### src/rtl/mul_seq_ctrl_pkg.sv
// Shared types and helpers for the multiply sequencing controller.
// The select/signedness helpers are sized for MSEQ_XLEN; the controller's XLEN must match it.
package mul_seq_ctrl_pkg;

    localparam int MSEQ_XLEN = 64;

    typedef enum logic [1:0] {
        OP_MUL    = 2'b00,
        OP_MULH   = 2'b01,
        OP_MULHSU = 2'b10,
        OP_MULHU  = 2'b11
    } mul_op_e;

    typedef enum logic [2:0] {
        ST_IDLE,
        ST_ISSUE,
        ST_WAIT,
        ST_DONE,
        ST_DRAIN
    } mseq_state_e;

    // Returns {signed_a, signed_b}.
    function automatic logic [1:0] mul_op_signedness(input mul_op_e op);
        logic [1:0] sgn;
        case (op)
            OP_MULHSU: sgn = 2'b10;
            OP_MULHU:  sgn = 2'b00;
            default:   sgn = 2'b11;
        endcase
        return sgn;
    endfunction

    function automatic logic [MSEQ_XLEN-1:0] mul_select(
        input logic [2*MSEQ_XLEN-1:0] product,
        input mul_op_e                op,
        input logic                   word
    );
        logic signed [31:0]           lo32;
        logic signed [MSEQ_XLEN-1:0]  res;
        lo32 = product[31:0];
        if (op == OP_MUL) begin
            if (word) begin
                res = MSEQ_XLEN'(lo32);
            end else begin
                res = product[MSEQ_XLEN-1:0];
            end
        end else begin
            res = product[2*MSEQ_XLEN-1:MSEQ_XLEN];
        end
        return res;
    endfunction

endpackage

### src/rtl/mul_seq_ctrl_prod_cache.sv
// One-entry product cache: key {a, b, signed_a, signed_b} plus the full product.
// Only the valid bit is reset; key and product are qualified by it.
module mul_prod_cache
    import mul_seq_ctrl_pkg::*;
#(
    parameter int XLEN = MSEQ_XLEN
) (
    input  logic              clk,
    input  logic              rst,
    input  logic [XLEN-1:0]   lk_a,
    input  logic [XLEN-1:0]   lk_b,
    input  logic              lk_signed_a,
    input  logic              lk_signed_b,
    output logic              hit,
    output logic [2*XLEN-1:0] hit_product,
    input  logic              fill,
    input  logic [XLEN-1:0]   fill_a,
    input  logic [XLEN-1:0]   fill_b,
    input  logic              fill_signed_a,
    input  logic              fill_signed_b,
    input  logic [2*XLEN-1:0] fill_product,
    input  logic              inv
);

    logic                  valid_q;
    logic [2*XLEN+1:0]     key_q;
    logic [2*XLEN-1:0]     product_q;
    logic [2*XLEN+1:0]     lk_key;

    assign lk_key      = {lk_a, lk_b, lk_signed_a, lk_signed_b};
    assign hit         = valid_q && (key_q == lk_key);
    assign hit_product = product_q;

    always_ff @(posedge clk or posedge rst) begin
        if (rst) begin
            valid_q <= 1'b0;
        end else if (inv) begin
            valid_q <= 1'b0;
        end else if (fill) begin
            valid_q <= 1'b1;
        end
    end

    always_ff @(posedge clk) begin
        if (fill) begin
            key_q     <= {fill_a, fill_b, fill_signed_a, fill_signed_b};
            product_q <= fill_product;
        end
    end

endmodule

### src/rtl/mul_seq_ctrl.sv
// Sequencer between EX and the shared multi-cycle multiplier: issues ops, waits for
// the product, selects/sign-adjusts the result and reuses the last product on a key match.
module mul_seq_ctrl
    import mul_seq_ctrl_pkg::*;
#(
    parameter int XLEN     = MSEQ_XLEN,
    parameter bit CACHE_EN = 1'b1
) (
    input  logic              clk,
    input  logic              rst,
    input  logic              req_valid,
    output logic              req_ready,
    input  logic [1:0]        req_op,
    input  logic              req_word,
    input  logic [XLEN-1:0]   req_a,
    input  logic [XLEN-1:0]   req_b,
    input  logic              flush,
    output logic              resp_valid,
    input  logic              resp_ready,
    output logic [XLEN-1:0]   resp_data,
    output logic [XLEN-1:0]   mul_a,
    output logic [XLEN-1:0]   mul_b,
    output logic              mul_signed_a,
    output logic              mul_signed_b,
    output logic              mul_start,
    input  logic [2*XLEN-1:0] mul_result,
    input  logic              mul_ready,
    output logic              busy
);

    mseq_state_e       state_q, state_d;
    mul_op_e           op_p0, op_p1;
    logic [1:0]        sgn_p0;
    logic              word_p1;
    logic              accept;
    logic              cache_hit_raw, hit;
    logic [2*XLEN-1:0] cache_product;
    logic              wait_done;

    assign op_p0     = mul_op_e'(req_op);
    assign sgn_p0    = mul_op_signedness(op_p0);
    assign req_ready = (state_q == ST_IDLE) && !flush;
    assign accept    = req_valid && req_ready;
    assign hit       = CACHE_EN && cache_hit_raw;
    assign busy      = (state_q != ST_IDLE);
    assign wait_done = (state_q == ST_WAIT) && mul_ready && !flush;

    mul_prod_cache #(.XLEN(XLEN)) u_cache (
        .clk           (clk),
        .rst           (rst),
        .lk_a          (req_a),
        .lk_b          (req_b),
        .lk_signed_a   (sgn_p0[1]),
        .lk_signed_b   (sgn_p0[0]),
        .hit           (cache_hit_raw),
        .hit_product   (cache_product),
        .fill          (CACHE_EN && wait_done),
        .fill_a        (mul_a),
        .fill_b        (mul_b),
        .fill_signed_a (mul_signed_a),
        .fill_signed_b (mul_signed_b),
        .fill_product  (mul_result),
        .inv           (1'b0)
    );

    always_ff @(posedge clk or posedge rst) begin
        if (rst) begin
            state_q <= ST_IDLE;
        end else begin
            state_q <= state_d;
        end
    end

    // Accept stage: operands go to the multiplier on a miss; a hit resolves immediately.
    always_ff @(posedge clk or posedge rst) begin
        if (rst) begin
            mul_a        <= '0;
            mul_b        <= '0;
            mul_signed_a <= 1'b0;
            mul_signed_b <= 1'b0;
            resp_data    <= '0;
        end else begin
            if (accept && !hit) begin
                mul_a        <= req_a;
                mul_b        <= req_b;
                mul_signed_a <= sgn_p0[1];
                mul_signed_b <= sgn_p0[0];
            end
            if (accept && hit) begin
                resp_data <= mul_select(cache_product, op_p0, req_word);
            end else if (wait_done) begin
                resp_data <= mul_select(mul_result, op_p1, word_p1);
            end
        end
    end

    always_ff @(posedge clk) begin
        if (accept) begin
            op_p1   <= op_p0;
            word_p1 <= req_word;
        end
    end

    always_comb begin
        state_d    = state_q;
        mul_start  = 1'b0;
        resp_valid = 1'b0;
        case (state_q)
            ST_IDLE: begin
                if (accept) begin
                    state_d = hit ? ST_DONE : ST_ISSUE;
                end
            end
            ST_ISSUE: begin
                mul_start = 1'b1;
                state_d   = flush ? ST_DRAIN : ST_WAIT;
            end
            ST_WAIT: begin
                if (flush) begin
                    state_d = mul_ready ? ST_IDLE : ST_DRAIN;
                end else if (mul_ready) begin
                    state_d = ST_DONE;
                end
            end
            ST_DONE: begin
                // A flushed result must not be taken by the consumer in the same cycle.
                resp_valid = !flush;
                if (flush || resp_ready) begin
                    state_d = ST_IDLE;
                end
            end
            ST_DRAIN: begin
                if (mul_ready) begin
                    state_d = ST_IDLE;
                end
            end
            default: state_d = ST_IDLE;
        endcase
    end

endmodule

### config.mk
export PLATFORM = asap7
export DESIGN_NAME = mul_seq_ctrl
export DESIGN_NICKNAME = d
export VERILOG_FILES = /design/src/rtl/mul_seq_ctrl_pkg.sv /design/src/rtl/mul_seq_ctrl_prod_cache.sv /design/src/rtl/mul_seq_ctrl.sv
export SDC_FILE = /design/constraint.sdc
export NUM_CORES = 1
export LEC_CHECK = 0
export ABC_AREA = 1
export BUFFER_PORTS_ARGS = -buffer_cell BUFx2_ASAP7_75t_R
export CAP_MARGIN = 25
export CELL_PAD_IN_SITES_DETAIL_PLACEMENT = 1
export CELL_PAD_IN_SITES_GLOBAL_PLACEMENT = 2
export CORE_UTILIZATION = 38
export CORNER = TC
export CTS_CLUSTER_DIAMETER = 10
export CTS_CLUSTER_SIZE = 8
export DETAILED_ROUTE_END_ITERATION = 10
export PLACE_DENSITY_LB_ADDON = 0.08
export SLEW_MARGIN = 40
export SYNTH_ARGS = -nofsm -noshare
export SYNTH_HDL_FRONTEND = slang
export SYNTH_SLANG_ARGS = --single-unit
### constraint.sdc
# times in ps, capacitances in fF
create_clock -name clk -period 882 [get_ports clk]
set_clock_uncertainty 20 [all_clocks]
set_input_delay 132.3 -clock clk [delete_from_list [all_inputs] [get_ports clk]]
set_output_delay 132.3 -clock clk [all_outputs]
set_load 0.5 [all_outputs]
==> flow_summary.toml, run 1 <==
[run_status]
status = "completed"

[clock_tree]
cts_setup_buffers = 0
cts_tree = "done"
cts_buffers = 67
cts_hold_buffers = 0
cts.sinks = 459
cts-resized-gates = 0
clockRootBuffer = "BUFx8"
htree_levels = 3
clock_latency_ps = 99
path_clk_slew_ps = 11
clockBufferDepth = 3

[yosys]
synth_sequential_area_ratio = 0.439
yosysUniqueCellTypes = 30
synth_area_per_cell_sq_um = 0.137
ys_seq_elements = 459
netlist_area_sq_um = 344
async_flop_share = 0.431
ys.warnings.count = 1
yosys_most_used_dff = "DFFHQNx1"
synth_cells = 2517

[worst_setup_path]
cp_slowest_cell = "DFFHQNx1"
arrival_ps = 560
cp_max_fo = 53
start_kind = "register"
worst_setup_path_end_kind = "register"
slowest_delay_ps = 63
crit_start = "u_cache.key_q[122]"
r2r-start = "u_cache.key_q[122]"
path_class = "register to register"
crit_chain = "NOR2x1 > AO21x1 > NOR2x1 > NAND2x1 > NOR2x1 > NAND2x1 > NOR2x1 > NAND2x1 > NOR2x2 > NOR2x2 > BUFx10 > BUFx24 > BUFx24 > NAND2x1 > OAI21x1"
required_ps = 934

[sta]
setup_ws_ps = 373
post-route-period-util = 0.577
slew-limit-headroom = 0.394
setup_viol = 0
hold_viol = 0
timing.fmax_ghz = 1.97
worstMarginPinSlew_ps = 194
finalSetupTns_ps = 0
fin_crit_ps = 509
slew_violations = 0
rsz0062_at_grt = "false"

[detailed_routing]
antenna_left = 0
wl_per_cell_um = 2.54
dr.pass1.iters = 6
vias = 23400
drc = 0
viasPerCell = 6.73
drtIter0Drc = 491
wl_mm = 8.83

[global_route]
grt_pass1_wl_mm = 13.2
grt_usage = 0.102
grt_max_degree = 163
grt_pass1_vias = 23100
overflow = 0

[hold_path]
worstHoldPathType = "input port to async pin"

[layout]
area_growth_syn_to_layout_pct = 21.4
layout_commonest_cell = "BUFx2"
n_antenna_cell = 0
drive_gt1_frac = 0.304
design_area_sq_um = 418
nNetsFinal = 3412
finalNonFillerCells = 3470
final_cell_mix = "502 x BUFx2, 405 x AO21x1, 399 x NOR2x1"

[die]
die_x_um = 32.1
io_pins = 463
rows = 111
die_y_um = 32.1
core_sq_um = 900
start_util = 0.383
dieArea_sq_um = 1030

[placed_design]
dpl_cell_area_sq_um = 386
io_buffers = 462
hpwl_mm = 6.32
dp_slack_ps = 295
place.gp.congestion = 0.559
place_inst = 3337

[power]
vdd_drop_max_mv = 2.29
p_leak_nw = 334
power.density_nw_per_um2 = 8640
power_w = 0.00361

[job]
max-cap-violations = 0
-- final timing paths --
| check | slack (ps) | cells past startpoint | to |
|---|---|---|---|
| setup / recovery | 373 | 15 | mul_a[16] |
| hold / removal | 18 | 2 | resp_data[22] |
| setup reg to reg | 373 | 15 | mul_a[16] |
| hold reg to reg | 36 | 1 | mul_b[58] |
| max in group asynchronous | 595 | 7 | mul_a[37] |
| min in group clk | 36 | 1 | mul_b[58] |
-- layout make-up --
| class | count | area (sq um) |
|---|---|---|
| fill | 5846 | 482 |
| timing repair buffer | 510 | 46.5 |
| inverter | 241 | 10.6 |
| clock buffer | 108 | 23.5 |
| clock inverter | 6 | 1.34 |
| tie | 198 | 8.66 |
| sequential | 459 | 151 |
| multi-input combinational | 1670 | 168 |
| tap | 278 | 8.11 |
-- per-layer routing --
layer | vias to the layer above | wire length (um) | track usage
M7 | - | 0 | 0
M1 | 9006 | - | -
M3 | 1061 | 4080 | 0.202
M2 | 12900 | 3280 | 0.214
M4 | 399 | 916 | 0.0485
M5 | 8 | 542 | 0.0397
M6 | 2 | 4 | 0
-- synth_stat cells, types with 8 or more instances --
master	count	area, sq um
XOR2x2	43	6.90
OR2x2	8	0.700
BUFx3	9	0.787
DFFASRHQNx1	198	75.1
OA21x2	32	3.27
NAND2x1	232	20.3
AO21x1	405	35.4
XNOR2x2	37	5.93
AND3x1	49	4.29
DFFHQNx1	261	76.1
NOR2x1	399	34.9
BUFx6f	12	1.75
NAND2x2	119	17.4
BUFx2	106	7.73
BUFx12f	14	3.67
NAND3x1	15	2.41
INVx1	241	10.5
AOI21x1	66	7.70
AND2x2	100	8.75
OAI21x1	141	16.4
-- sequential cells by signal, summed over array words and instances, names as in the netlist --
signal	flops
u_cache.key_q	130
mul_signed_a	1
state_q	3
resp_data	64
mul_a	64
u_cache.valid_q	1
mul_b	64
word_p1	1
op_p1	2
u_cache.hit_product	128
mul_signed_b	1
-- critical path: cells and delay by family (launching register included) --
family / cells / cell delay, ps
AND/OR/NAND/NOR: 10 / 208
buffers and inverters: 3 / 119
flip-flops: 1 / 63
AO/OA/AOI/OAI: 2 / 33
-- cells by family after synthesis --
kind of cell / share of synthesized area
other: 0.000127
flip-flops: 0.439
XOR/XNOR: 0.0388
AND/OR/NAND/NOR: 0.260
buffers and inverters: 0.0731
AO/OA/AOI/OAI: 0.189
-- report_power, final --
group / internal, W / switching [W] / leakage [nW]
Combinational: 0.000724 / 0.000669 / 203
Clock: 0.000543 / 0.000296 / 36.7
Sequential: 0.00114 / 0.000239 / 93.6
Total: 0.00240 / 0.00120 / 334
-- through the flow --
stage	hold WS [ps]	utilization
floorplan	34.7	-
detailed placement	36.5	0.429
global route	13.1	0.464
finish	18.4	0.464
CTS	27.9	0.457
global placement	36.0	0.425
Note: power is estimated with default switching activity, not from simulation.
==> inputs of run 2 (changes only) <==
==> constraint.sdc (replaced) <==
# times in ps, capacitances in fF
create_clock -name clk -period 510 [get_ports clk]
set_clock_uncertainty 20 [all_clocks]
set_input_delay 76.5 -clock clk [delete_from_list [all_inputs] [get_ports clk]]
set_output_delay 76.5 -clock clk [all_outputs]
set_load 0.5 [all_outputs]
==> flow_summary.toml, run 2 (synthesis results as in run 1) <==
[run_status]
status = "completed"

[worst_setup_path]
r2r-start = "u_cache.key_q[122]"
reg2reg_to = "mul_b[35]"
slowest_delay_ps = 62
cp_slowest_cell = "DFFHQNx1"
crit_chain = "NOR2x1 > AO21x1 > NOR2x1 > NAND2x1 > NOR2x1 > NAND2x1 > NOR2x1 > NAND2x1 > NOR2x2 > NOR2x2 > BUFx6f > BUFx6f > NAND2x2 > OAI21x1"
path_class = "register to register"
start_kind = "register"
rr_worst_depth = 14
required_ps = 558
arrival_ps = 483
reg2reg_slack_ps = 76
worst_setup_path_end_kind = "register"
critPathMostFrequentCell = "NOR2x1"
cp_max_fo = 30

[die]
dieArea_sq_um = 1030
core_sq_um = 900
die_x_um = 32.1
io_pins = 463
start_util = 0.383
die_y_um = 32.1
rows = 111

[layout]
n_antenna_cell = 0
largest-register = "u_cache.key_q"
final_cell_mix = "983 x BUFx2, 405 x AO21x1, 399 x NOR2x1"
nNetsFinal = 3889
area_growth_syn_to_layout_pct = 29.6
drive_gt1_frac = 0.395
layout_commonest_cell = "BUFx2"
largest_reg_flops = 130
finish.utilization = 0.496

[detailed_routing]
vias = 25600
route.m4.wl_um = 796
drtIter0Drc = 379
wl_m3_mm = 4.50
wl_mm = 9.27
drc = 0
viasPerCell = 6.49
dr.pass1.iters = 4
wl_m2_mm = 3.56
wl_per_cell_um = 2.35
antenna_left = 0

[global_route]
grt_usage = 0.108
grt_pass1_vias = 25700
grt_max_degree = 86
overflow = 0
grt_pass1_wl_mm = 14.1

[sta]
fin_crit_ps = 434
setup_ws_ps = 75.8
hold_ws_ps = 6.44
hold_viol = 0
slew-limit-headroom = 0.479
finalSetupTns_ps = 0
rsz0062_at_grt = "false"
worstMarginPinSlew_ps = 167
setup_viol = 0
slew_violations = 0
post-route-period-util = 0.851
timing.fmax_ghz = 2.30

[power]
power.density_nw_per_um2 = 14000
p_leak_nw = 348
vdd_drop_max_mv = 4.63

[clock_tree]
cts.sinks = 459
clockRootBuffer = "BUFx8"
clock_latency_ps = 99
cts_setup_buffers = 0
cts-resized-gates = 0
clockBufferDepth = 3
path_clk_slew_ps = 10
cts_tree = "done"
htree_levels = 3
cts_buffers = 67

[hold_path]
holdPathStages = 4
hold-path-endpoint = "mul_a[44]"
min_from = "req_a[44]"
worstHoldPathType = "input port to register"

[job]
max-cap-violations = 0

[placed_design]
dp_slack_ps = 41.8
hpwl_mm = 6.42
io_buffers = 462
place.gp.congestion = 0.554
## run 2: cell count changes in the layout (fill, tap and decap cells not counted)
cell	change
BUFx4	-2
INVx8	-2
BUFx16f	-10
INVx5	+1
BUFx6f	+22
BUFx10	-1
BUFx12	-2
BUFx2	+481
INVx2	+1
BUFx24	-14
INVx4	-1
BUFx3	+7
CKINVDCx11	+1
BUFx12f	-2
## run 2: worst max-delay path, delay by kind of cell, from the launching register on
kind	cells	cell delay, ps
simple gates	10	199
flops	1	62
buf+inv	2	65
compound gates	2	30
## run 2: final cells by class
class                      count  area (sq um)
tie                          198          8.66
multi-input combinational   1670           168
fill                        6241           454
timing repair buffer         987          74.7
clock buffer                 110          23.6
clock inverter                 6          1.50
inverter                     241          10.6
tap                          278          8.11
sequential                   459           151
## run 2: how the worst max path moves through the flow
stage | start | endpoint | slack, ps | cells past startpoint
global placement | req_a[56] | mul_b[36] | 40 | 15
floorplan | req_b[55] | mul_b[16] | 142 | 13
detailed placement | req_a[56] | mul_b[36] | 42 | 15
CTS | u_cache.key_q[122] | mul_b[36] | 72 | 14
finish | u_cache.key_q[122] | mul_b[35] | 76 | 14
global route | u_cache.key_q[122] | mul_a[45] | 52 | 13
## run 2: stage by stage
stage                     std cells  cell area [sq um]  total power (W)
after CTS                      3946                446          0.00631
after floorplan                2714                353          0.00425
after detailed placement       3354                386          0.00479
final                          3949                446          0.00626
after global placement         3354                386          0.00475
after global routing           3949                446          0.00650
## run 2: repair_timing
item,4_1_cts,5_1_grt
endpoints found under the setup margin,0,0
hold buffers,476,3
endpoints found under the hold margin,305,3
## run 2: routing by layer
| layer | GRT usage | up-vias | part of all wire |
|---|---|---|---|
| M1 | - | 9962 | - |
| M6 | 0 | 0 | 0 |
| M4 | 0.0361 | 368 | 0.086 |
| M5 | 0.0334 | 0 | 0.046 |
| M3 | 0.222 | 1193 | 0.48 |
| M7 | 0 | - | 0 |
| M2 | 0.236 | 14100 | 0.38 |
## run 2: power by group
part / internal [W] / switching (W)
clock network: 0.000936 / 0.000512
logic: 0.00125 / 0.00118
registers: 0.00197 / 0.000414
total: 0.00415 / 0.00210
==> inputs of run 3 (changes only) <==
--- a/config.mk
+++ b/config.mk
@@ -12,6 +12,7 @@
 export CELL_PAD_IN_SITES_GLOBAL_PLACEMENT = 2
 export CORE_UTILIZATION = 38
 export CORNER = TC
+export CTS_BUF_LIST = BUFx16f_ASAP7_75t_R
 export CTS_CLUSTER_DIAMETER = 10
 export CTS_CLUSTER_SIZE = 8
 export DETAILED_ROUTE_END_ITERATION = 10
==> flow_summary.toml, run 3 (synthesis results as in run 1) <==
[worst_setup_path]
required_ps = 546
crit_start = "u_cache.key_q[122]"
rr_worst_depth = 14
arrival_ps = 468
endpoint = "mul_b[27]"
path_class = "register to register"
r2r-start = "u_cache.key_q[122]"
reg2reg_to = "mul_b[27]"
worst_setup_path_end_kind = "register"
reg2reg_slack_ps = 78
start_kind = "register"
cp_max_fo = 30

[power]
p_leak_nw = 334
vdd_drop_max_mv = 4.55
power.density_nw_per_um2 = 14500

[layout]
nFillCells = 6049
finish.utilization = 0.478
nNetsFinal = 3666
drive_gt1_frac = 0.343
largest-register = "u_cache.key_q"
largest_reg_flops = 130
design_area_sq_um = 430
area_growth_syn_to_layout_pct = 24.9
finalNonFillerCells = 3726
layout_commonest_cell = "BUFx2"
final_cell_mix = "718 x BUFx2, 405 x AO21x1, 399 x NOR2x1"
n_antenna_cell = 0

[clock_tree]
cts-resized-gates = 0
clockBufferDepth = 3
clock_latency_ps = 85
path_clk_slew_ps = 10
htree_levels = 3
cts_tree = "done"
cts_buffers = 67
clockRootBuffer = "BUFx16f"
cts.sinks = 459

[sta]
slew-limit-headroom = 0.475
rsz0062_at_grt = "false"
hold_viol = 0
worstMarginPinSlew_ps = 168
slew_violations = 0
fin_crit_ps = 432
setup_ws_ps = 77.9
finalSetupTns_ps = 0
setup_viol = 0
timing.fmax_ghz = 2.31
post-route-period-util = 0.847

[global_route]
overflow = 0
grt_usage = 0.104
grt_max_degree = 86
grt_pass1_vias = 24600
grt_pass1_wl_mm = 13.6

[placed_design]
place_inst = 3354
place.gp.congestion = 0.554
io_buffers = 462
dp_slack_ps = 41.8
hpwl_mm = 6.42
dpl_cell_area_sq_um = 386

[detailed_routing]
wl_mm = 8.95
wl_per_cell_um = 2.40
drtIter0Drc = 365
antenna_left = 0
dr.pass1.iters = 4
drc = 0
vias = 24400
viasPerCell = 6.56

[die]
start_util = 0.383
die_x_um = 32.1
io_pins = 463
die_y_um = 32.1
core_sq_um = 900
rows = 111
dieArea_sq_um = 1030

[hold_path]
worstHoldPathType = "input port to register"

[run_status]
status = "completed"

[job]
max-cap-violations = 0
[run 3: cell types whose count changed in the layout (fill, tap and decap cells not counted)]
cell / previous run / this run
BUFx2: 983 / 718
INVx1: 238 / 280
BUFx16f: 59 / 68
BUFx8: 9 / 0
[run 3: repair_timing]
action	CTS	global route
endpoints found under the hold margin	273	0
hold buffers	256	0
setup buffers	0	0
[run 3: metal layers]
layer  track usage  routed length, um  vias up
M2           0.228               3470    13500
M1               -                  -     9515
M5          0.0332                423        2
M4          0.0358                736      368
M3           0.213               4320     1031
M7               0                  0        -
M6               0                  0        0
[run 3: cell type report]
| class | count | area, sq um | share of cell area |
|---|---|---|---|
| clock buffer | 68 | 21.8 | 0.0507 |
| clock inverter | 48 | 3.34 | 0.00777 |
| inverter | 241 | 10.6 | 0.0247 |
| multi-input combinational | 1670 | 168 | 0.390 |
| sequential | 459 | 151 | 0.352 |
| tap | 278 | 8.11 | 0.0189 |
| tie | 198 | 8.66 | 0.0201 |
| timing repair buffer | 764 | 58.4 | 0.136 |
[run 3: power breakdown]
part | internal [W] | total [W] | switching, W
clock network | 0.000933 | 0.00146 | 0.000527
registers | 0.00197 | 0.00238 | 0.000414
logic | 0.00123 | 0.00239 | 0.00116
[run 3: how the worst min path moves through the flow]
stage / startpoint / endpoint / slack [ps] / cells after the start
global route: req_b[26] / mul_b[26] / 6 / 3
detailed placement: mul_b[5] / mul_b[5] / 37 / 1
finish: req_b[26] / mul_b[26] / 10 / 3
CTS: req_b[26] / mul_b[26] / 0.6 / 3
global placement: mul_b[29] / mul_b[29] / 36 / 1
floorplan: mul_a[63] / mul_a[63] / 35 / 1
[run 3: worst max-delay path: stages, from the launching register on]
cell and delay (ps):
DFFHQNx1 62, NOR2x1 15, AO21x1 19, NOR2x1 22, NAND2x1 24, NOR2x1 16
NAND2x1 17, NOR2x1 15, NAND2x1 26, NOR2x2 25, NOR2x2 25, BUFx6f 28
BUFx6f 36, NAND2x2 17, OAI21x1 10
[run 3: through the flow]
stage,total power [W],hold slack (ps)
floorplan,0.00425,34.7
global placement,0.00475,36.0
detailed placement,0.00479,36.6
CTS,0.00629,0.572
global route,0.00648,5.96
finish,0.00624,9.78
